`src/rtl/uart_pkg.sv`:
```
// uart_pkg: register map, bit indices, state encodings and constants for uart_mmio
package uart_pkg;
  localparam logic [1:0] A_DATA = 2'd0, A_STATUS = 2'd1, A_CTRL = 2'd2, A_DIV = 2'd3;
  localparam int S_RX_EMPTY = 0, S_RX_FULL = 1, S_TX_EMPTY = 2, S_TX_FULL = 3, S_TX_BUSY = 4;
  localparam int S_OVR = 5, S_FERR = 6, S_PERR = 7;
  localparam int C_STOP2 = 2, C_RX_IRQ = 3, C_TX_IRQ = 4, C_LOOP = 5;
  localparam logic [15:0] DIV_MIN = 16'd4;
  typedef enum logic [1:0] {PAR_NONE = 2'b00, PAR_EVEN = 2'b01, PAR_ODD = 2'b10, PAR_NONE2 = 2'b11} parity_t;
  typedef enum logic [2:0] {TX_IDLE, TX_START, TX_DATA, TX_PARITY, TX_STOP} tx_state_t;
  typedef enum logic [2:0] {RX_IDLE, RX_START, RX_DATA, RX_PARITY, RX_STOP} rx_state_t;
  function automatic logic par_en(parity_t p);
    return p == PAR_EVEN || p == PAR_ODD;
  endfunction
endpackage

```
`src/rtl/uart_fifo.sv`:
```
// uart_fifo: synchronous FIFO; push on full succeeds only alongside a pop, pop on empty is ignored
module uart_fifo #(
  parameter int W = 8,
  parameter int DEPTH = 16,
  localparam int AW = $clog2(DEPTH)
) (
  input  logic          clk,
  input  logic          rst,
  input  logic          push,
  input  logic          pop,
  input  logic [W-1:0]  din,
  output logic [W-1:0]  dout,
  output logic [AW:0]   count,
  output logic          empty,
  output logic          full
);
  logic [W-1:0] mem [DEPTH];
  logic [AW-1:0] rp, wp;
  logic do_push, do_pop;
  assign empty = count == '0;
  assign full = count == (AW+1)'(DEPTH);
  assign do_pop = pop & ~empty;
  assign do_push = push & (~full | do_pop);
  assign dout = mem[rp];
  // pointer and occupancy tracking
  always_ff @(posedge clk or posedge rst)
    if (rst) begin
      rp <= '0;
      wp <= '0;
      count <= '0;
    end else begin
      if (do_push) wp <= wp + AW'(1);
      if (do_pop) rp <= rp + AW'(1);
      count <= count + (AW+1)'(do_push) - (AW+1)'(do_pop);
    end
  // storage, no reset needed
  always_ff @(posedge clk)
    if (do_push) mem[wp] <= din;
endmodule

```
`src/rtl/uart_mmio.sv`:
```
// uart_mmio: register-mapped UART with FIFOs, runtime divisor, parity, stop bits, flags and irq
module uart_mmio #(
  parameter int DATA_W = 8,
  parameter int DEPTH = 16,
  parameter int DIV_RESET = 521
) (
  input  logic        clk,
  input  logic        rst,
  input  logic [1:0]  addr,
  input  logic        wr,
  input  logic        rd,
  input  logic [31:0] wdata,
  output logic [31:0] rdata,
  input  logic        rx,
  output logic        tx,
  output logic        irq
);
  import uart_pkg::*;
  localparam int CW = $clog2(DEPTH) + 1;
  localparam logic [3:0] LAST = 4'(DATA_W - 1);
  logic [5:0] ctrl;
  logic [15:0] div;
  logic ovr, ferr, perr, set_ovr, set_ferr, set_perr;
  logic [2:0] clr;
  logic tx_push, tx_pop, tx_empty, tx_full, rx_push, rx_pop, rx_empty, rx_full, tx_busy;
  logic [DATA_W-1:0] tx_dout, rx_dout;
  logic [CW-1:0] tx_count, rx_count;
  logic [31:0] status;
  logic rx_s1, rx_s2, unused_ok;
  tx_state_t tx_state, tx_state_n;
  logic [15:0] tx_cnt, tx_cnt_n, tx_div, tx_div_n;
  logic [3:0] tx_idx, tx_idx_n;
  logic [DATA_W-1:0] tx_sh, tx_sh_n;
  logic tx_pen, tx_pen_n, tx_pb, tx_pb_n, tx_stop2, tx_stop2_n, tx_end;
  rx_state_t rx_state, rx_state_n;
  logic [15:0] rx_cnt, rx_cnt_n, rx_div, rx_div_n;
  logic [3:0] rx_idx, rx_idx_n;
  logic [DATA_W-1:0] rx_sh, rx_sh_n;
  logic rx_pen, rx_pen_n, rx_odd, rx_odd_n, rx_pb, rx_pb_n, rx_hit;

  uart_fifo #(.W(DATA_W), .DEPTH(DEPTH)) u_tx_fifo (
    .clk(clk), .rst(rst), .push(tx_push), .pop(tx_pop), .din(wdata[DATA_W-1:0]),
    .dout(tx_dout), .count(tx_count), .empty(tx_empty), .full(tx_full));
  uart_fifo #(.W(DATA_W), .DEPTH(DEPTH)) u_rx_fifo (
    .clk(clk), .rst(rst), .push(rx_push), .pop(rx_pop), .din(rx_sh),
    .dout(rx_dout), .count(rx_count), .empty(rx_empty), .full(rx_full));

  assign tx_push = wr && addr == A_DATA;
  assign rx_pop = rd && addr == A_DATA;
  assign clr = (wr && addr == A_STATUS) ? wdata[7:5] : 3'd0;
  assign tx_busy = tx_state != TX_IDLE;
  assign status = {8'd0, 8'(tx_count), 8'(rx_count), perr, ferr, ovr, tx_busy, tx_full, tx_empty, rx_full, rx_empty};
  assign irq = (ctrl[C_RX_IRQ] & (~rx_empty | ovr | ferr | perr)) | (ctrl[C_TX_IRQ] & tx_empty & ~tx_busy);
  assign unused_ok = ^wdata[31:16];
  assign tx_end = tx_cnt == tx_div - 16'd1;
  assign rx_hit = rx_cnt == 16'd0;

  // control registers and sticky error flags; a set in the same cycle as a clear wins
  always_ff @(posedge clk or posedge rst)
    if (rst) begin
      ctrl <= '0;
      div <= 16'(DIV_RESET);
      {perr, ferr, ovr} <= '0;
    end else begin
      if (wr && addr == A_CTRL) ctrl <= wdata[5:0];
      if (wr && addr == A_DIV) div <= wdata[15:0] < DIV_MIN ? DIV_MIN : wdata[15:0];
      {perr, ferr, ovr} <= {set_perr, set_ferr, set_ovr} | ({perr, ferr, ovr} & ~clr);
    end

  // registered read port; DATA read of an empty FIFO returns zero
  always_ff @(posedge clk or posedge rst)
    if (rst) rdata <= '0;
    else if (rd)
      rdata <= addr == A_DATA ? (rx_empty ? 32'd0 : 32'(rx_dout)) :
               addr == A_STATUS ? status : addr == A_CTRL ? 32'(ctrl) : 32'(div);

  // two-flop synchroniser on the serial input, fed from tx in loopback
  always_ff @(posedge clk or posedge rst)
    if (rst) {rx_s2, rx_s1} <= 2'b11;
    else {rx_s2, rx_s1} <= {rx_s1, ctrl[C_LOOP] ? tx : rx};

  // TX next state; frame settings are captured whenever a character is popped
  always_comb begin
    tx_state_n = tx_state;
    tx_cnt_n = tx_end ? 16'd0 : tx_cnt + 16'd1;
    tx_idx_n = tx_idx;
    tx_sh_n = tx_sh;
    tx_div_n = tx_div;
    tx_pen_n = tx_pen;
    tx_pb_n = tx_pb;
    tx_stop2_n = tx_stop2;
    tx_pop = 1'b0;
    case (tx_state)
      TX_IDLE: begin
        tx_cnt_n = 16'd0;
        tx_pop = ~tx_empty;
      end
      TX_START: if (tx_end) begin
        tx_state_n = TX_DATA;
        tx_idx_n = 4'd0;
      end
      TX_DATA: if (tx_end) begin
        tx_sh_n = tx_sh >> 1;
        tx_idx_n = tx_idx == LAST ? 4'd0 : tx_idx + 4'd1;
        if (tx_idx == LAST) tx_state_n = tx_pen ? TX_PARITY : TX_STOP;
      end
      TX_PARITY: if (tx_end) tx_state_n = TX_STOP;
      TX_STOP: if (tx_end) begin
        if (tx_stop2 && tx_idx == 4'd0) tx_idx_n = 4'd1;
        else if (!tx_empty) tx_pop = 1'b1;
        else tx_state_n = TX_IDLE;
      end
      default: tx_state_n = TX_IDLE;
    endcase
    if (tx_pop) begin
      tx_state_n = TX_START;
      tx_cnt_n = 16'd0;
      tx_idx_n = 4'd0;
      tx_sh_n = tx_dout;
      tx_div_n = div;
      tx_pen_n = par_en(parity_t'(ctrl[1:0]));
      tx_pb_n = ^tx_dout ^ (ctrl[1:0] == PAR_ODD);
      tx_stop2_n = ctrl[C_STOP2];
    end
  end

  // TX state register
  always_ff @(posedge clk or posedge rst)
    if (rst) begin
      tx_state <= TX_IDLE;
      tx_cnt <= '0;
      tx_div <= '0;
      tx_idx <= '0;
      tx_sh <= '0;
      {tx_pen, tx_pb, tx_stop2} <= '0;
    end else begin
      tx_state <= tx_state_n;
      tx_cnt <= tx_cnt_n;
      tx_div <= tx_div_n;
      tx_idx <= tx_idx_n;
      tx_sh <= tx_sh_n;
      {tx_pen, tx_pb, tx_stop2} <= {tx_pen_n, tx_pb_n, tx_stop2_n};
    end

  // serial output follows the current state one cycle later; idles high
  always_ff @(posedge clk or posedge rst)
    if (rst) tx <= 1'b1;
    else tx <= tx_state == TX_START ? 1'b0 : tx_state == TX_DATA ? tx_sh[0] : tx_state == TX_PARITY ? tx_pb : 1'b1;

  // RX next state; down-counter reaches zero at each mid-bit sample point
  always_comb begin
    rx_state_n = rx_state;
    rx_cnt_n = rx_hit ? rx_div - 16'd1 : rx_cnt - 16'd1;
    rx_idx_n = rx_idx;
    rx_sh_n = rx_sh;
    rx_div_n = rx_div;
    rx_pen_n = rx_pen;
    rx_odd_n = rx_odd;
    rx_pb_n = rx_pb;
    rx_push = 1'b0;
    set_ovr = 1'b0;
    set_ferr = 1'b0;
    set_perr = 1'b0;
    case (rx_state)
      RX_IDLE: begin
        rx_cnt_n = (div >> 1) - 16'd1;
        if (!rx_s2) begin
          rx_state_n = RX_START;
          rx_div_n = div;
          rx_pen_n = par_en(parity_t'(ctrl[1:0]));
          rx_odd_n = ctrl[1:0] == PAR_ODD;
        end
      end
      RX_START: if (rx_hit) begin
        rx_state_n = rx_s2 ? RX_IDLE : RX_DATA;
        rx_idx_n = 4'd0;
      end
      RX_DATA: if (rx_hit) begin
        rx_sh_n = {rx_s2, rx_sh[DATA_W-1:1]};
        rx_idx_n = rx_idx + 4'd1;
        if (rx_idx == LAST) rx_state_n = rx_pen ? RX_PARITY : RX_STOP;
      end
      RX_PARITY: if (rx_hit) begin
        rx_pb_n = rx_s2;
        rx_state_n = RX_STOP;
      end
      RX_STOP: if (rx_hit) begin
        rx_state_n = RX_IDLE;
        set_ferr = ~rx_s2;
        set_perr = rx_s2 & rx_pen & ((^rx_sh ^ rx_odd) != rx_pb);
        set_ovr = rx_s2 & ~set_perr & rx_full & ~rx_pop;
        rx_push = rx_s2 & ~set_perr & ~set_ovr;
      end
      default: rx_state_n = RX_IDLE;
    endcase
  end

  // RX state register
  always_ff @(posedge clk or posedge rst)
    if (rst) begin
      rx_state <= RX_IDLE;
      rx_cnt <= '0;
      rx_div <= '0;
      rx_idx <= '0;
      rx_sh <= '0;
      {rx_pen, rx_odd, rx_pb} <= '0;
    end else begin
      rx_state <= rx_state_n;
      rx_cnt <= rx_cnt_n;
      rx_div <= rx_div_n;
      rx_idx <= rx_idx_n;
      rx_sh <= rx_sh_n;
      {rx_pen, rx_odd, rx_pb} <= {rx_pen_n, rx_odd_n, rx_pb_n};
    end
endmodule

```
`config.mk`:
```
export PLATFORM = ihp-sg13g2
export DESIGN_NAME = uart_mmio
export DESIGN_NICKNAME = d
export VERILOG_FILES = /design/src/rtl/uart_pkg.sv /design/src/rtl/uart_fifo.sv /design/src/rtl/uart_mmio.sv
export SDC_FILE = /design/constraint.sdc
export NUM_CORES = 1
export LEC_CHECK = 0
export ABC_AREA = 0
export CORE_MARGIN = 25
export CORE_UTILIZATION = 60
export CTS_CLUSTER_SIZE = 5
export DETAILED_ROUTE_END_ITERATION = 7
export DONT_BUFFER_PORTS = 1
export GPL_ROUTABILITY_DRIVEN = 0
export PLACE_DENSITY_LB_ADDON = 0.25
export SLEW_MARGIN = 20
export SYNTH_ARGS = -nofsm -noshare
export SYNTH_HDL_FRONTEND = slang
export SYNTH_SLANG_ARGS = --single-unit
```
`constraint.sdc`:
```
create_clock -name clk -period 5.4 [get_ports clk]
set_input_delay 1.08 -clock clk [delete_from_list [all_inputs] [get_ports clk]]
set_output_delay 1.08 -clock clk [all_outputs]
set_load 0.005 [all_outputs]
```
`ihp-sg13g2_excerpts/config.mk`:
```
# From ihp-sg13g2/config.mk (excerpt)
# The design's config.mk overrides what is set with ?=.
export DONT_USE_CELLS += \
sg13g2_lgcp_1 \
sg13g2_sighold \
sg13g2_slgcp_1 \
sg13g2_dfrbp_2
export IO_PLACER_V ?= Metal2
export IO_PLACER_H ?= Metal3
export CORE_MARGIN ?= 17.5
export PLACE_DENSITY ?= 0.65
export MIN_ROUTING_LAYER    ?= Metal2
export MAX_ROUTING_LAYER    ?= Metal5
```
`ihp-sg13g2_excerpts/tech.lef`:
```
# From ihp-sg13g2/lef/sg13g2_tech.lef (excerpt)
LAYER Metal2
  TYPE ROUTING ;
  DIRECTION VERTICAL ;
  PITCH 0.48 ;
  WIDTH 0.20 ;
END Metal2
LAYER Metal3
  TYPE ROUTING ;
  DIRECTION HORIZONTAL ;
  PITCH 0.42 ;
  WIDTH 0.20 ;
END Metal3
LAYER Metal4
  TYPE ROUTING ;
  DIRECTION VERTICAL ;
  PITCH 0.48 ;
  WIDTH 0.20 ;
END Metal4
LAYER Metal5
  TYPE ROUTING ;
  DIRECTION HORIZONTAL ;
  PITCH 0.42 ;
  WIDTH 0.20 ;
END Metal5
# From ihp-sg13g2/lef/sg13g2_stdcell.lef (excerpt)
SITE CoreSite
  CLASS CORE ;
  SIZE 0.48 BY 3.78 ;
END CoreSite
```
`ihp-sg13g2_excerpts/setRC.tcl`:
```
# From ihp-sg13g2/setRC.tcl (excerpt)
# kohm/um and pF/um, for estimates until the routed wires are extracted.
set_layer_rc -layer Metal2 -resistance 2.53519E-03 -capacitance 1.69121E-04
set_layer_rc -layer Metal3 -resistance 1.54329E-03 -capacitance 1.82832E-04
set_layer_rc -layer Metal4 -resistance 6.31424E-04 -capacitance 1.66454E-04
set_layer_rc -layer Metal5 -resistance 6.84051E-04 -capacitance 8.57431E-05
set_wire_rc -signal -resistance 2.07259E-03 -capacitance 1.73072E-04
set_wire_rc -clock -resistance 2.48603E-03 -capacitance 1.44812E-04
```
`ihp-sg13g2_excerpts/cells.lib`:
```
/* Excerpt of the cell library that the flow read, with its values unchanged. It holds, for a
   selection of cell families, the type with the most total area after synthesis of run 1. Some
   cells of the worst setup path after layout of run 1 are included. Delay tables are given for some
   arcs of that path, cut to the rows and columns near its slews and loads. Of an arc's conditions,
   only those that set its delay on the path are kept. The other tables are samples, cut to their
   first index points. Everything else is left out. */
/* ihp-sg13g2/lib/sg13g2_stdcell_typ_1p20V_25C.lib */
library (sg13g2_stdcell_typ_1p20V_25C) {
  delay_model : table_lookup;
  capacitive_load_unit (1,pf);
  leakage_power_unit : "1pW";
  time_unit : "1ns";
  voltage_unit : "1V";
  input_threshold_pct_fall : 50;
  input_threshold_pct_rise : 50;
  nom_temperature : 25;
  nom_voltage : 1.2;
  output_threshold_pct_fall : 50;
  output_threshold_pct_rise : 50;
  slew_lower_threshold_pct_fall : 20;
  slew_lower_threshold_pct_rise : 20;
  slew_upper_threshold_pct_fall : 80;
  slew_upper_threshold_pct_rise : 80;
  operating_conditions (sg13g2_stdcell_typ_1p20V_25C) {
    process : 1;
    temperature : 25;
    voltage : 1.2;
  }
  lu_table_template (TIMING_DELAY_7x7ds1) {
    variable_1 : input_net_transition;
    variable_2 : total_output_net_capacitance;
  }
  power_lut_template (passive_POWER_7x1ds1) {
    variable_1 : input_transition_time;
  }
  cell (sg13g2_a22oi_1) {
    area : 10.8486;
    pin (Y) {
      direction : "output";
      function : "!((A1*A2)+(B1*B2))";
      timing () {
        related_pin : "A2";
        timing_sense : negative_unate;
        timing_type : combinational;
        when : "(A1 * B1)";
        cell_rise (TIMING_DELAY_7x7ds1) {
          index_1 ("0.0966, 0.174, 0.3294");
          index_2 ("0.001, 0.0234");
          values ( \
            "0.0914372, 0.225951", \
            "0.110246, 0.254308", \
            "0.135567, 0.304329" \
          );
        }
      }
    }
    pin (A1) {
      direction : "input";
      capacitance : 0.00310361;
    }
    pin (A2) {
      direction : "input";
      capacitance : 0.00309569;
    }
    pin (B1) {
      direction : "input";
      capacitance : 0.00303787;
    }
    pin (B2) {
      direction : "input";
      capacitance : 0.00301539;
    }
  }
  cell (sg13g2_buf_1) {
    area : 7.2576;
    cell_leakage_power : 110.317;
    pin (X) {
      direction : "output";
      function : "A";
    }
    pin (A) {
      direction : "input";
      capacitance : 0.00226339;
    }
  }
  cell (sg13g2_dfrbpq_1) {
    area : 48.9888;
    cell_leakage_power : 510.516;
    pin (Q) {
      direction : "output";
      function : "IQ";
    }
    pin (CLK) {
      direction : "input";
      capacitance : 0.00276968;
      internal_power () {
        rise_power (passive_POWER_7x1ds1) {
          index_1 ("0.0186, 0.0966");
          values ( \
            "0.0110468, 0.0106605" \
          );
        }
      }
    }
    pin (D) {
      direction : "input";
      capacitance : 0.00141962;
    }
    pin (RESET_B) {
      direction : "input";
      capacitance : 0.00508666;
    }
    ff (IQ,IQN) {
      clear : "RESET_B'";
      clocked_on : "CLK";
      next_state : "D";
    }
  }
  cell (sg13g2_mux2_1) {
    area : 18.144;
    cell_leakage_power : 246.339;
    pin (X) {
      direction : "output";
      function : "(!S*A0)+(S*A1)";
    }
    pin (A0) {
      direction : "input";
      capacitance : 0.00278055;
    }
    pin (A1) {
      direction : "input";
      capacitance : 0.00288461;
    }
    pin (S) {
      direction : "input";
      capacitance : 0.00505031;
    }
  }
  cell (sg13g2_nand4_1) {
    area : 10.8864;
    pin (Y) {
      direction : "output";
      function : "!(A*B*C*D)";
      timing () {
        related_pin : "D";
        timing_sense : negative_unate;
        timing_type : combinational;
        cell_fall (TIMING_DELAY_7x7ds1) {
          index_1 ("0.0186, 0.0966, 0.174");
          index_2 ("0.001, 0.0234, 0.039");
          values ( \
            "0.0829563, 0.26089, 0.383439", \
            "0.108794, 0.289985, 0.412895", \
            "0.1265, 0.313436, 0.436884" \
          );
        }
      }
    }
    pin (A) {
      direction : "input";
      capacitance : 0.00287103;
    }
    pin (B) {
      direction : "input";
      capacitance : 0.00301034;
    }
    pin (C) {
      direction : "input";
      capacitance : 0.00302907;
    }
    pin (D) {
      direction : "input";
      capacitance : 0.00299934;
    }
  }
  cell (sg13g2_nor2b_2) {
    area : 12.7008;
    pin (Y) {
      direction : "output";
      function : "!(A+!B_N)";
      timing () {
        related_pin : "A";
        timing_sense : negative_unate;
        timing_type : combinational;
        cell_rise (TIMING_DELAY_7x7ds1) {
          index_1 ("0.3294, 0.6408, 1.263");
          index_2 ("0.001, 0.0468, 0.078");
          values ( \
            "0.0761514, 0.293664, 0.394833", \
            "0.0947806, 0.380969, 0.505954", \
            "0.118572, 0.500238, 0.662401" \
          );
        }
      }
    }
    pin (A) {
      direction : "input";
      capacitance : 0.00567165;
    }
    pin (B_N) {
      direction : "input";
      capacitance : 0.00268047;
    }
  }
  cell (sg13g2_or4_1) {
    area : 14.5152;
    pin (X) {
      direction : "output";
      function : "(A+B+C+D)";
      timing () {
        related_pin : "A";
        timing_sense : positive_unate;
        timing_type : combinational;
        cell_fall (TIMING_DELAY_7x7ds1) {
          index_1 ("0.0966, 0.174, 0.3294");
          index_2 ("0.0234, 0.039");
          values ( \
            "0.299456, 0.341238", \
            "0.318971, 0.360401", \
            "0.349301, 0.391453" \
          );
        }
      }
    }
    pin (A) {
      direction : "input";
      capacitance : 0.00258785;
    }
    pin (B) {
      direction : "input";
      capacitance : 0.00249715;
    }
    pin (C) {
      direction : "input";
      capacitance : 0.00246439;
    }
    pin (D) {
      direction : "input";
      capacitance : 0.00238229;
    }
  }
}
```
# After elaboration in Yosys (flattened, before gate mapping)
# Memories as Yosys holds them, arrays and structs flattened.
# Cells that the tools add are included.
# Widths: inputs -> output; s select.
# op_classes
addsub	15
n_lt_le_gt_ge	1
eq_ne	34
muxes	63
bitwise	33
n_reduce_logical	29
# ops
operator	count
$mux 16	7
$mux 3	17
$sub 16x1->16 const B	3
$mux 21	2
$mux 4	8
$mux 8	4
$pmux 3 s5	2
$add 4x1->4 const B	6
$ne 3x2->1 const B	8
$mux 1	19
$add 16x1->16 const B	1
$eq 16x16->1	1
$logic_not 16->1	1
$lt 16x3->1 const B	1
$reduce_xor 8->1	2
$sub 15x1->16 const B	1
$and 1x1->1	13
$eq 3x2->1 const B	4
$ne 2x2->1 const B	6
$pmux 4 s3	1
$add 5x1->5	2
$eq 5x5->1 const B	2
$logic_not 5->1	2
$sub 5x1->5	2
other kinds (29)	60
# totals
ff_bits	186
mem_bits_rw	256
input_bits	39
out_inout_bits	34
elab_cells	208
mem_count	2
# mem_list
memory	depth	word_bits	read_ports	rd_clocked_by_memory_dff	wr	line_no	source
u_rx_fifo.mem	16	8	1	0	1	uart_fifo.sv:17	logic [W-1:0] mem [DEPTH];
u_tx_fifo.mem	16	8	1	0	1	uart_fifo.sv:17	

# Logic depth before layout (Yosys ltp)
# Gate-level depths: netlist of run 1.
# logic_depth
ltp_word	15
ltp_mapped	16

# Hierarchy
# Synthesis of run 1 repeated with hierarchy kept, for this count alone.
# unflattened
cells_unflattened	1770
hier_area_um2	39145.0
# by_module_without_submodules
module	n_inst	cells_per_inst	area_per_inst_um2	seq_area_each_um2
uart_mmio	1	835	14543.8	7299.3
uart_fifo (u_rx_fifo)	1	481	12450.3	6907.4
uart_fifo (u_tx_fifo)	1	454	12150.9	6907.4

# Worst setup path before layout of run 1
# OpenSTA, ideal clock, no wires.
# synth_timing
path_kind	in2reg
startpoint	input addr[0]
endpoint	memory u_tx_fifo.mem[14][3]
setup_time_ps	122
arrival_time_ps	2279
setup_slack_ps	2998
path_stages	11
n_path_buf	4
path_cell_list	buf_1 nor2_1 and2_1 nand4_1 o21ai_1 buf_4 and2_1 buf_2 and3_2 buf_8 mux2_1
# synth_via
elab_chain_cells	5
# synth_lines
item	line_no	source
start, declared	uart_mmio.sv:9	input logic [1:0] addr,
$logic_not 2->1	uart_mmio.sv:48	assign tx_push = wr && addr == A_DATA;
$logic_and 1x1->1	uart_mmio.sv:48	
$and 1x1->1	uart_fifo.sv:23	assign do_push = push & (~full | do_pop);
$mux 1	uart_fifo.sv:38	if (do_push) mem[wp] <= din;
$mux 1 (implied by the code)	uart_fifo.sv:38	
end, declared	uart_fifo.sv:17	
# No other way between the ends.

# Final worst setup path of run 1
# layout_timing
startpoint	register tx_div[0]
endpoint	memory u_tx_fifo.mem[3][0]
# layout_via
elab_chain_cells	9
# layout_lines
item	line_no	source
start, declared	uart_mmio.sv:31	logic [15:0] tx_cnt, tx_cnt_n, tx_div, tx_div_n;
start signal, assigned	uart_mmio.sv:139	tx_div <= tx_div_n;
$sub 16x1->16	uart_mmio.sv:55	assign tx_end = tx_cnt == tx_div - 16'd1;
$eq 16x16->1	uart_mmio.sv:55	
$mux 1	uart_mmio.sv:108	TX_STOP: if (tx_end) begin
$pmux 1 s2	uart_mmio.sv:93	case (tx_state)
$and 1x1->1	uart_fifo.sv:22	assign do_pop = pop & ~empty;
$or 1x1->1	uart_fifo.sv:23	
$and 1x1->1	uart_fifo.sv:23	
$mux 1	uart_fifo.sv:38	
$mux 1 (implied by the code)	uart_fifo.sv:38	
# No other way between the ends.

# The excerpt's cells in the synthesized netlist of run 1
# synth_cell_usage
cell_type	count	total_area_um2
dfrbpq_1	431	21114.2
mux2_1	334	6060.1
buf_1	152	1103.2
a22oi_1	23	249.5
nand4_1	17	185.1
or4_1	7	101.6
nor2b_2	4	50.8
types not in the excerpt (32)	754	9801.4
total	1722	38665.8

# Worst setup path after layout of run 1, arc by arc
# With extracted wires. A load is pins plus wire; the timer also models wire resistance, so a delay can differ from the table's value at that load.
# layout_launch
path_kind	reg2reg
launch_clk_at_ns	0.4154
# layout_path_arcs
cell_type	arc	edges	input_wire_delay_ns	input_slew_ns	load_cap_pF	cell_delay_ns
dfrbpq_1	CLK -> Q	rise -> fall	0.0000	0.0213	0.0334	0.2323
or4_1	A -> X	fall -> fall	0.0004	0.1076	0.0357	0.3349
nor4_2	B -> Y	fall -> rise	0.0005	0.1401	0.0304	0.3199
nand3_1	B -> Y	rise -> fall	0.0004	0.3045	0.0047	0.1461
a22oi_1	A2 -> Y	fall -> rise	0.0000	0.0972	0.0102	0.1466
nand4_1	D -> Y	rise -> fall	0.0002	0.1245	0.0236	0.2998
o21ai_1	A1 -> Y	fall -> rise	0.0005	0.2842	0.0415	0.4477
nand3_1	C -> Y	rise -> fall	0.0014	0.4372	0.0405	0.4348
nor2b_2	A -> Y	fall -> rise	0.0006	0.3725	0.0741	0.3966
mux2_1	S -> X	rise -> fall	0.0013	0.3590	0.0096	0.2535
# layout_path_end
arrival_time_ns	3.4330
required_ns	5.6833
setup_slack_ns	2.2502

==> summary.md, run 1 <==
| Metric | Value |
|---|---|
| Total iterations of the first detailed-routing run | `5` |
| Worst skew pair latency | `roughly 420 ps` |
| Reg power frac | `47.3%` |
| Leakage Power | `around 1.6 µW` |
| Status | `finished, violations left` |
| Least-Margin Pin Slew | `a little under 800 ps` |
| CTS clk-pin slew, worst paths | `about 20 ps` |
| Setup_tns | `0 ps` |
| CP Class | `flip-flop to flip-flop` |
| Failing checks | `max-fanout violations` |
| Global-route wire length before repair | `~100,000 µm` |
| Top cell type by total area after synthesis | `dfrbpq_1` |
| Synthesized instance count | `1,722` |
| Clk pwr share | `about 36%` |
| Post-CTS Setup Bufs | `0` |
| Initial core utilization | `61.27%` |
| Cell with the most instances after synthesis | `dfrbpq_1` |
| Switching Share | `19.74%` |
| Cell variety after synth | `39` |
| Ys flop type | `dfrbpq_1` |
| Area grow syn2layout | `14.53%` |
| Fraction of layout cells with a size suffix above 1 | `between 6 and 7%` |
| Number of port buffers | `0` |
| # setup viols final | `0` |
| Placed cells | `~1,900` |
| Via density | `6.639` |
| Maxcap violations | `0` |
| H-tree level count | `4` |
| Post-Syn Area per Cell | `roughly 22 µm²` |
| Initial antenna violation count | `0` |
| PD cells | `around 270 nW/µm²` |
| CTS Buffer Depth | `3` |
| Final Net Count | `between 2,000 and 2,500` |
| Achievable Freq | `between 300 and 400 MHz` |
| Synth warnings | `1` |
| Largest net degree at the start of global routing | `41` |
| Final WL | `65,670 µm` |
| WL per Instance | `approximately 33 µm` |
| TritonCTS Sinks | `between 400 and 500` |
| CTS tree | `built` |
| Synth top area cells | `dfrbpq_1 (55%), mux2_1 (16%), mux4_1 (7.7%), buf_1 (2.9%), xnor2_1 (2.2%)` |
| Syn Std Cell Area | `38,670 µm²` |
| Hold buffer count at CTS | `0` |
| Hold Crit Class | `flip-flop to flip-flop` |
| DRC | `0` |
| Clk_skew | `between 10 and 15 ps` |
| P_sw | `2323 µW` |
| Vias in the first global route | `13,660` |
| Relative slew slack | `68.69%` |
| Non-filler cells in the finished layout | `~2,000` |
| RSZ-0062 raised after global routing | `no` |
| Tot GR Track Use | `9.151%` |
| Internal Power | `9442 µW` |
| Top Ports | `73` |
| HPWL after DPL | `around 46,000 µm` |
| Antenna Violating Nets Remaining | `0` |
| Minimum clock period | `3150 ps` |
| Total CTS buffers | `about 100` |
| Crit-path max FO | `8` |
| Post-CTS sizing | `0` |
| Core area | `between 60,000 and 70,000 µm²` |
| Slew Limit Fails | `0` |
| Fin crit share | `about three fifths` |
| Comb power frac | `~17%` |
| Worst setup EP type | `flip-flop` |
| Chip Height | `between 300 and 400 µm` |
| Final Hold Viols | `0` |
| WP data required | `approximately 5700 ps` |
| GR Overflow Total | `0` |
| Top cell type's share of synthesized area | `approximately 55%` |
| Iter 0 DRT Violations | `between 800 and 900` |
| Seq/Total Area, Yosys | `54.61%` |
| Flops & latches, synth | `431` |
| # diodes | `0` |
| Worst endpoint data arrival time | `roughly 3400 ps` |
| Util after Layout | `70.17%` |
| Width of the chip | `approximately 300 µm` |
| Tap cells | `0` |
| Max VDD drop | `0.002109 V` |
| Max-fanout violation count | `1` |
| Die area | `between 90,000 and 100,000 µm²` |
| Critical path startpoint category | `flip-flop` |
| Commonest cells in the netlist | `dfrbpq_1 (431), mux2_1 (334), buf_1 (152)` |
| Final total power | `around 12,000 µW` |
| Rows | `66` |
| Root Buffer | `buf_8` |
| Vias | `roughly 13,000` |
==> worst max-delay path, cell delays in order (launching register included) <==
cell and delay (ps):
dfrbpq_1 230, or4_1 330, nor4_2 320, nand3_1 150, a22oi_1 150, nand4_1 300
o21ai_1 450, nand3_1 430, nor2b_2 400, mux2_1 250
==> cell usage in the layout (no fill, tap or decap), drive strengths merged <==
master and instances:
a21o 10, a21oi 56, a221oi 7, a22oi 23
and2 22, and3 4, and4 3, buf 211
dfrbpq 431, inv 41, mux2 334, mux4 78
nand2 80, nand2b 26, nand3 34, nand3b 6
nand4 17, nor2 77, nor2b 29, nor3 21
nor4 16, o21ai 76, or2 8, or3 5
or4 7, tiehi 256, tielo 11, xnor2 59
xor2 29
==> final timing paths <==
path | start | end | slack (ps) | cells past startpoint
hold / removal | rx_s1 | rx_s2 | 190 | 0
setup / recovery | tx_div[0] | u_tx_fifo.mem[3][0] | 2250 | 9
hold reg to reg | rx_s1 | rx_s2 | 190 | 0
min in group asynchronous | rst | rx_div[11] | 980 | 1
setup reg to reg | tx_div[0] | u_tx_fifo.mem[3][0] | 2250 | 9
max in group asynchronous | rst | rx_sh[4] | 3380 | 5
==> cell type report <==
class	count	area (µm²)
clock buffer	114	5127
clock inverter	1	5.443
fill	2456	18820
inverter	40	217.7
multi-input combinational	1027	15180
sequential	431	21110
tie	267	1938
timing repair buffer	97	704.0
==> power by group through the flow <==
stage	Clock (µW)	Sequential (µW)	Combinational, µW
6_report	4200	5560	2010
5_1_grt	4350	5610	2150
4_1_cts	4210	5560	2000
3_5_place_dp	0	5580	1980
3_3_place_gp	0	5560	1950
2_1_floorplan	0	5370	1900
==> flip-flops by register name (all words and copies together) (netlist names), 5 cells and up <==
signal	flops
u_rx_fifo.mem	128
u_tx_fifo.mem	128
rdata	21
div	16
rx_cnt	16
rx_div	16
tx_cnt	16
tx_div	16
rx_sh	8
tx_sh	8
ctrl	6
u_rx_fifo.count	5
u_tx_fifo.count	5
==> kinds of logic after synthesis <==
group                     count (synthesis)  share of synthesized area, %
DFF                                     431                         54.61
muxes                                   412                         23.36
and+or+nand+nor                         355                         8.254
buffers and inverters                   262                         6.105
AOI/OAI and AO/OA                       172                         4.334
xor gates and xnor gates                 88                         3.304
other                                     2                       0.03754
==> layer usage <==
| layer | routed length (µm) | vias to the layer above | global-route usage [%] |
|---|---|---|---|
| Metal1 | - | 6631 | - |
| Metal5 | 17 | - | 0 |
| Metal4 | 1886 | 4 | 0.2793 |
| Metal2 | 34710 | 6194 | 22.53 |
| Metal3 | 29050 | 296 | 14.59 |
==> per-stage QoR <==
step / instance area, µm² / setup slack, ps / hold slack [ps]
floorplan: 40590 / 1139 / 183.6
global placement: 39150 / 2328 / 185.5
detailed placement: 39150 / 2266 / 189.1
CTS: 44280 / 2255 / 193.7
global route: 44280 / 2030 / 198.2
finish: 44280 / 2250 / 192.9
Power figures use the tool's default switching activity.
==> run 2: changes to the inputs <==
==> constraint.sdc (replaced) <==
create_clock -name clk -period 3 [get_ports clk]
set_input_delay 0.6 -clock clk [delete_from_list [all_inputs] [get_ports clk]]
set_output_delay 0.6 -clock clk [all_outputs]
set_load 0.005 [all_outputs]
==> run 2 against run 1 <==
Compared with the run above:
- the flow still finishes with violations (max-fanout violations)
- clock skew fell by 0.72 ps
- critical endpoint is now u_tx_fifo.mem[9][0]
- global-route usage increased by 0.33 points
- utilization rose by 0.33 points
- non-clock buffer count rose by 25
- cell area grew 0.48%
==> summary.md, run 2 (synthesis results as in run 1) <==
| Metric | Value |
|---|---|
| WL per Instance | `33.48 µm (+0.79%)` |
| Chip Height | `303.9 µm (unchanged)` |
| Fin crit share | `88.67% (+30 points)` |
| Slowest Stage Delay on Critical Path | `350 ps (-100 ps)` |
| Global-route wire length before repair | `103,400 µm (+3.5%)` |
| Largest registers | `u_rx_fifo.mem x128, u_tx_fifo.mem x128, rdata x21` |
| CP max-delay cell | `nor4_2` |
| Reg2Reg Depth | `10 (+1)` |
| Core area | `63,110 µm² (unchanged)` |
| Max VDD drop | `0.004860 V (+130%)` |
| # setup viols final | `0 (unchanged)` |
| Leakage Power | `1.538 µW (-1.2%)` |
| Critical path startpoint category | `flip-flop` |
| Number of port buffers | `0 (unchanged)` |
| Area grow syn2layout | `15.07%` |
| Total CTS buffers | `104 (unchanged)` |
| Non-filler cells in the finished layout | `2,002 (+1.3%)` |
| Hold depth | `0 (unchanged)` |
| Worst Hold Path EP | `rx_s2` |
| Die area | `92,330 µm² (unchanged)` |
| Final Net Count | `2,032 (+1.2%)` |
| Least-Margin Pin Slew | `453.9 ps (-331.1 ps)` |
| RR Startpoint | `tx_div[0]` |
| Max-fanout violation count | `1 (unchanged)` |
| Slew Limit Fails | `0 (unchanged)` |
| # diodes | `0 (unchanged)` |
| CTS tree | `built` |
| CP Class | `flip-flop to flip-flop` |
| Fraction of layout cells with a size suffix above 1 | `7.393% (+0.72 points)` |
| Iter 0 DRT Violations | `693 (-16%)` |
| GR Overflow Total | `0 (unchanged)` |
| Final Hold Viols | `0 (unchanged)` |
| R2r setup slk | `340 ps (-1910 ps)` |
| Maxcap violations | `0 (unchanged)` |
| Worst setup EP type | `flip-flop` |
| Placed cells | `1,886 (+1.3%)` |
| Worst endpoint data arrival time | `2950 ps (-480 ps)` |
| WL Metal2 | `36,090 µm (+4.0%)` |
| PD cells | `476.5 nW/µm² (+79%)` |
| DR WL Metal4 | `1593 µm (-16%)` |
| Most frequent cells in the layout | `dfrbpq_1 (431), mux2_1 (334), tiehi (256)` |
| Clk_skew | `10.72 ps (-0.7202 ps)` |
| Relative slew slack | `81.90% (+13 points)` |
| Status | `finished, violations left` |
| Crit-path max FO | `8 (unchanged)` |
| Root Buffer | `buf_8` |
| Vias in the first global route | `13,890 (+1.7%)` |
| R2R Path End | `u_tx_fifo.mem[9][0]` |
| Tot GR Track Use | `9.477% (+0.33 points)` |
| Initial antenna violation count | `0 (unchanged)` |
| Largest net degree at the start of global routing | `41 (unchanged)` |
| Via density | `6.586 (-0.79%)` |
| Achievable Freq | `375.9 MHz (+18%)` |
| Layout fillers | `2,483 (+1.1%)` |
| DRC | `0 (unchanged)` |
| Top Ports | `73 (unchanged)` |
| Antenna Violating Nets Remaining | `0 (unchanged)` |
| Hold Crit Class | `flip-flop to flip-flop` |
| HPWL after DPL | `47,170 µm (+2.9%)` |
| Width of the chip | `303.9 µm (unchanged)` |
| Detailed-routed wire length on Metal3 | `29,320 µm (+0.95%)` |
| Vias | `13,190 (+0.46%)` |
| Final WL | `67,030 µm (+2.1%)` |
| H-tree level count | `4 (unchanged)` |
| Failing checks | `max-fanout violations` |
| Commonest non-fill, non-tap cell in the layout | `dfrbpq_1` |
| Top delay family on crit path | `simple AND/OR/NAND/NOR gates` |
| WP data required | `3290 ps (-2390 ps)` |
| Rows | `66 (unchanged)` |
| RSZ-0062 raised after global routing | `no` |
| Initial core utilization | `61.27% (unchanged)` |
| Crit path cell chain | `or4_1 -> nor4_2 -> nand3_1 -> a22oi_1 -> nand4_1 -> o21ai_1 -> buf_2 -> nand3b_1 -> nand2b_2 -> mux2_1` |
| CTS clk-pin slew, worst paths | `20 ps (about the same)` |
| Setup_tns | `0 ps (unchanged)` |
| Tap cells | `0 (unchanged)` |
| CTS Buffer Depth | `3 (unchanged)` |
| Buf/Inv on CP | `1 (+1)` |
| Total iterations of the first detailed-routing run | `5 (unchanged)` |
| TritonCTS Sinks | `431 (unchanged)` |
| Worst skew pair latency | `420 ps (about the same)` |
| Minimum clock period | `2660 ps (-489.8 ps)` |
| Worst hold start | `rx_s1` |
## run 2: report_power, final
| group | total [µW] | switching (µW) | internal [µW] |
|---|---|---|---|
| combinational | 3630 | 1420 | 2210 |
| sequential | 10000 | 661 | 9340 |
| clock | 7560 | 2110 | 5450 |
| total | 21200 | 4200 | 17000 |
## run 2: through the flow
| step | setup slack, ps | area (µm²) | util (%) | total power [µW] | hold slack, ps |
|---|---|---|---|---|---|
| after detailed placement | 252.8 | 39350 | 62.36 | 13620 | 208.0 |
| final | 340.0 | 44490 | 70.50 | 21200 | 213.2 |
| after floorplan | 679.3 | 40590 | - | 13050 | 183.6 |
| after CTS | 197.3 | 44490 | 70.49 | 21200 | 220.0 |
| after global routing | 51.80 | 44490 | 70.50 | 21830 | 216.2 |
| after global placement | 340.4 | 39350 | 62.36 | 13520 | 213.5 |
## run 2: final cells by class
class                   instances  area [µm²]  share of cell area [%]
tie cells                     267        1938                   4.355
clock buffers                 114        5127                   11.52
clock inverters                 1       5.443                 0.01223
inverters                      40       219.5                  0.4934
multi-input cells            1027       15180                   34.11
repair buffers                122       912.6                   2.051
flip-flops and latches        431       21110                   47.45
## run 2: repair_timing
action	in CTS	in global routing
setup endpoints to repair	0	41
resized for setup	0	0
setup buffers	0	1
hold buffers	0	0
## run 2: worst max path at each step
stage	from	endpoint	slack (ps)	cells past startpoint
2_1_floorplan	rst	ctrl[0]	680	1
3_3_place_gp	tx_div[0]	u_tx_fifo.mem[9][1]	340	9
3_5_place_dp	tx_div[0]	u_tx_fifo.mem[9][2]	250	9
4_1_cts	tx_div[0]	u_tx_fifo.mem[9][0]	200	9
5_1_grt	tx_div[0]	u_tx_fifo.rp[3]	50	10
6_report	tx_div[0]	u_tx_fifo.mem[9][0]	340	10
## run 2: routing by layer
layer | track usage [%] | up-vias | part of all wire [%]
Metal5 | 0 | - | 0.019
Metal4 | 0.1557 | 2 | 2.4
Metal3 | 14.84 | 252 | 44
Metal2 | 23.82 | 6218 | 54
Metal1 | - | 6714 | -
==> run 3: changes to the inputs <==
--- a/config.mk
+++ b/config.mk
@@ -7,7 +7,7 @@
 export LEC_CHECK = 0
 export ABC_AREA = 0
 export CORE_MARGIN = 25
-export CORE_UTILIZATION = 60
+export CORE_UTILIZATION = 61
 export CTS_CLUSTER_SIZE = 5
 export DETAILED_ROUTE_END_ITERATION = 7
 export DONT_BUFFER_PORTS = 1
==> run 3 against run 2 <==
Compared with the run above:
- the run still ends with max-fanout violations unresolved
- non-clock buffer count is 1 lower
- flip-flop and latch count stayed put
- clock-buffer cell count stayed put
- sequential share of layout area hardly changed
- clock skew is 2.0 ps lower
- first-iteration DRC count is 7.8% higher
- fmax is 1.0% higher
- largest power group unchanged
==> summary.md, run 3 (synthesis results as in run 1) <==
| Metric | Value |
|---|---|
| Crit-path max FO | `8 (unchanged)` |
| Detailed-routed wire length on Metal3 | `28,750 µm (-1.9%)` |
| Number of port buffers | `0 (unchanged)` |
| Via density | `6.595 (+0.13%)` |
| Die area | `91,070 µm² (-1.4%)` |
| # setup viols final | `0 (unchanged)` |
| Largest registers | `u_rx_fifo.mem x128, u_tx_fifo.mem x128, rdata x21` |
| Worst skew pair latency | `420 ps (about the same)` |
| Initial antenna violation count | `0 (unchanged)` |
| Least-Margin Pin Slew | `463.4 ps (+9.499 ps)` |
| WL per Instance | `33.02 µm (-1.4%)` |
| Chip Height | `301.8 µm (-0.69%)` |
| Slowest Stage Delay on Critical Path | `330 ps (-20 ps)` |
| Crit path cell chain | `or4_1 -> nor4_2 -> nand3_1 -> a22oi_1 -> nand4_1 -> o21ai_1 -> buf_2 -> nand3_1 -> buf_1 -> nor2_2 -> mux2_1` |
| CTS clk-pin slew, worst paths | `20 ps (about the same)` |
| Area grow syn2layout | `15.00% (about the same)` |
| Hold slack | `200.2 ps (-12.98 ps)` |
| Root Buffer | `buf_8` |
| GR Overflow Total | `0 (unchanged)` |
| Max-fanout violation count | `1 (unchanged)` |
| Core area | `62,630 µm² (-0.76%)` |
| Global-route wire length before repair | `101,600 µm (-1.7%)` |
| Iter 0 DRT Violations | `747 (+7.8%)` |
| RSZ-0062 raised after global routing | `no` |
| Most frequent cells in the layout | `dfrbpq_1 (431), mux2_1 (334), tiehi (256)` |
| RR Startpoint | `tx_div[0]` |
| Tot GR Track Use | `9.528% (+0.051 points)` |
| Top delay family on crit path | `simple AND/OR/NAND/NOR gates` |
| Final WL | `66,070 µm (-1.4%)` |
| Fin crit share | `87.79% (-0.88 points)` |
| Hold Crit Class | `flip-flop to flip-flop` |
| DRC | `0 (unchanged)` |
| Width of the chip | `301.8 µm (-0.69%)` |
| Antenna Violating Nets Remaining | `0 (unchanged)` |
| Final Hold Viols | `0 (unchanged)` |
| CP max-delay cell | `or4_1` |
| Hold buffer count at CTS | `0 (unchanged)` |
| Largest net degree at the start of global routing | `41 (unchanged)` |
| Worst setup EP type | `flip-flop` |
| CTS Buffer Depth | `3 (unchanged)` |
| Worst setup path start | `tx_div[0]` |
| Status | `finished, violations left` |
| Vias | `13,200 (+0.083%)` |
| CTS tree | `built` |
| Worst hold start | `rx_s1` |
| H-tree level count | `4 (unchanged)` |
| Failing checks | `max-fanout violations` |
| TritonCTS Sinks | `431 (unchanged)` |
| Placed cells | `1,883 (-0.16%)` |
| Total CTS buffers | `104 (unchanged)` |
| Buf/Inv on CP | `2 (+1)` |
| Commonest non-fill, non-tap cell in the layout | `dfrbpq_1` |
| Vias in the first global route | `13,840 (-0.33%)` |
| Tap cells | `0 (unchanged)` |
| CP Class | `flip-flop to flip-flop` |
| Maxcap violations | `0 (unchanged)` |
| Minimum clock period | `2634 ps (-26.36 ps)` |
| Top Ports | `73 (unchanged)` |
| Max VDD drop | `0.007219 V (+49%)` |
| Worst endpoint data arrival time | `2920 ps (-30 ps)` |
| Setup_tns | `0 ps (unchanged)` |
| Non-filler cells in the finished layout | `2,001 (-0.050%)` |
| Critical path startpoint category | `flip-flop` |
| WL Metal2 | `34,820 µm (-3.5%)` |
| # diodes | `0 (unchanged)` |
| Leakage Power | `1.512 µW (-1.6%)` |
| Slew Limit Fails | `0 (unchanged)` |
| Final Net Count | `2,031 (-0.049%)` |
| Total iterations of the first detailed-routing run | `4 (-1)` |
| Initial core utilization | `61.74% (+0.47 points)` |
| PD cells | `476.3 nW/µm² (about the same)` |
| Achievable Freq | `379.7 MHz (+1.0%)` |
| WP data required | `3290 ps (about the same)` |
| DR WL Metal4 | `2491 µm (+56%)` |
| HPWL after DPL | `46,350 µm (-1.7%)` |
| Rows | `66 (unchanged)` |
| Relative slew slack | `81.52% (-0.38 points)` |
| Fraction of layout cells with a size suffix above 1 | `6.797% (-0.60 points)` |
| Clk_skew | `8.703 ps (-2.017 ps)` |
| CP dominant cell by count | `nand3_1` |
[run 3: per-layer routing]
metal,GRT usage [%],vias up
Metal5,0,-
Metal4,0.4402,2
Metal3,14.94,337
Metal2,23.67,6155
Metal1,-,6703
[run 3: report_power, final]
| group | switching, µW | internal, µW |
|---|---|---|
| sequential | 662 | 9340 |
| clock | 2100 | 5450 |
| combinational | 1410 | 2210 |
| total | 4180 | 17000 |
[run 3: what timing repair did]
action / 4_1_cts / 5_1_grt
resized for setup: 0 / 0
setup buffers: 0 / 3
setup endpoints to repair: 0 / 11
[run 3: area by class of cell]
cell class,count,area (µm²)
flip-flops and latches,431,21110
fillers,2436,18160
multi-input cells,1027,15180
clock buffers,114,5127
tie cells,267,1938
repair buffers,121,883.6
inverters,40,219.5
clock inverters,1,5.443
[run 3: final timing paths]
kind                                        end  slack [ps]  depth (start not counted)
min                                       rx_s2         200                          0
min reg2reg                               rx_s2         200                          0
max in group asynchronous       u_tx_fifo.wp[3]        1830                          4
max                        u_tx_fifo.mem[15][1]         370                         11
min in group asynchronous              rdata[4]         380                          1
max reg2reg                u_tx_fifo.mem[15][1]         370                         11
[run 3: per-stage QoR]
stage	instance area, µm²	worst slack [ps]	util [%]	total power (µW)
finish	44470	366.4	71.00	21180
floorplan	40590	679.3	-	13050
detailed placement	39310	265.0	62.76	13620
global placement	39310	327.5	62.76	13520
CTS	44440	208.7	70.96	21200
global route	44470	129.9	71.00	21820
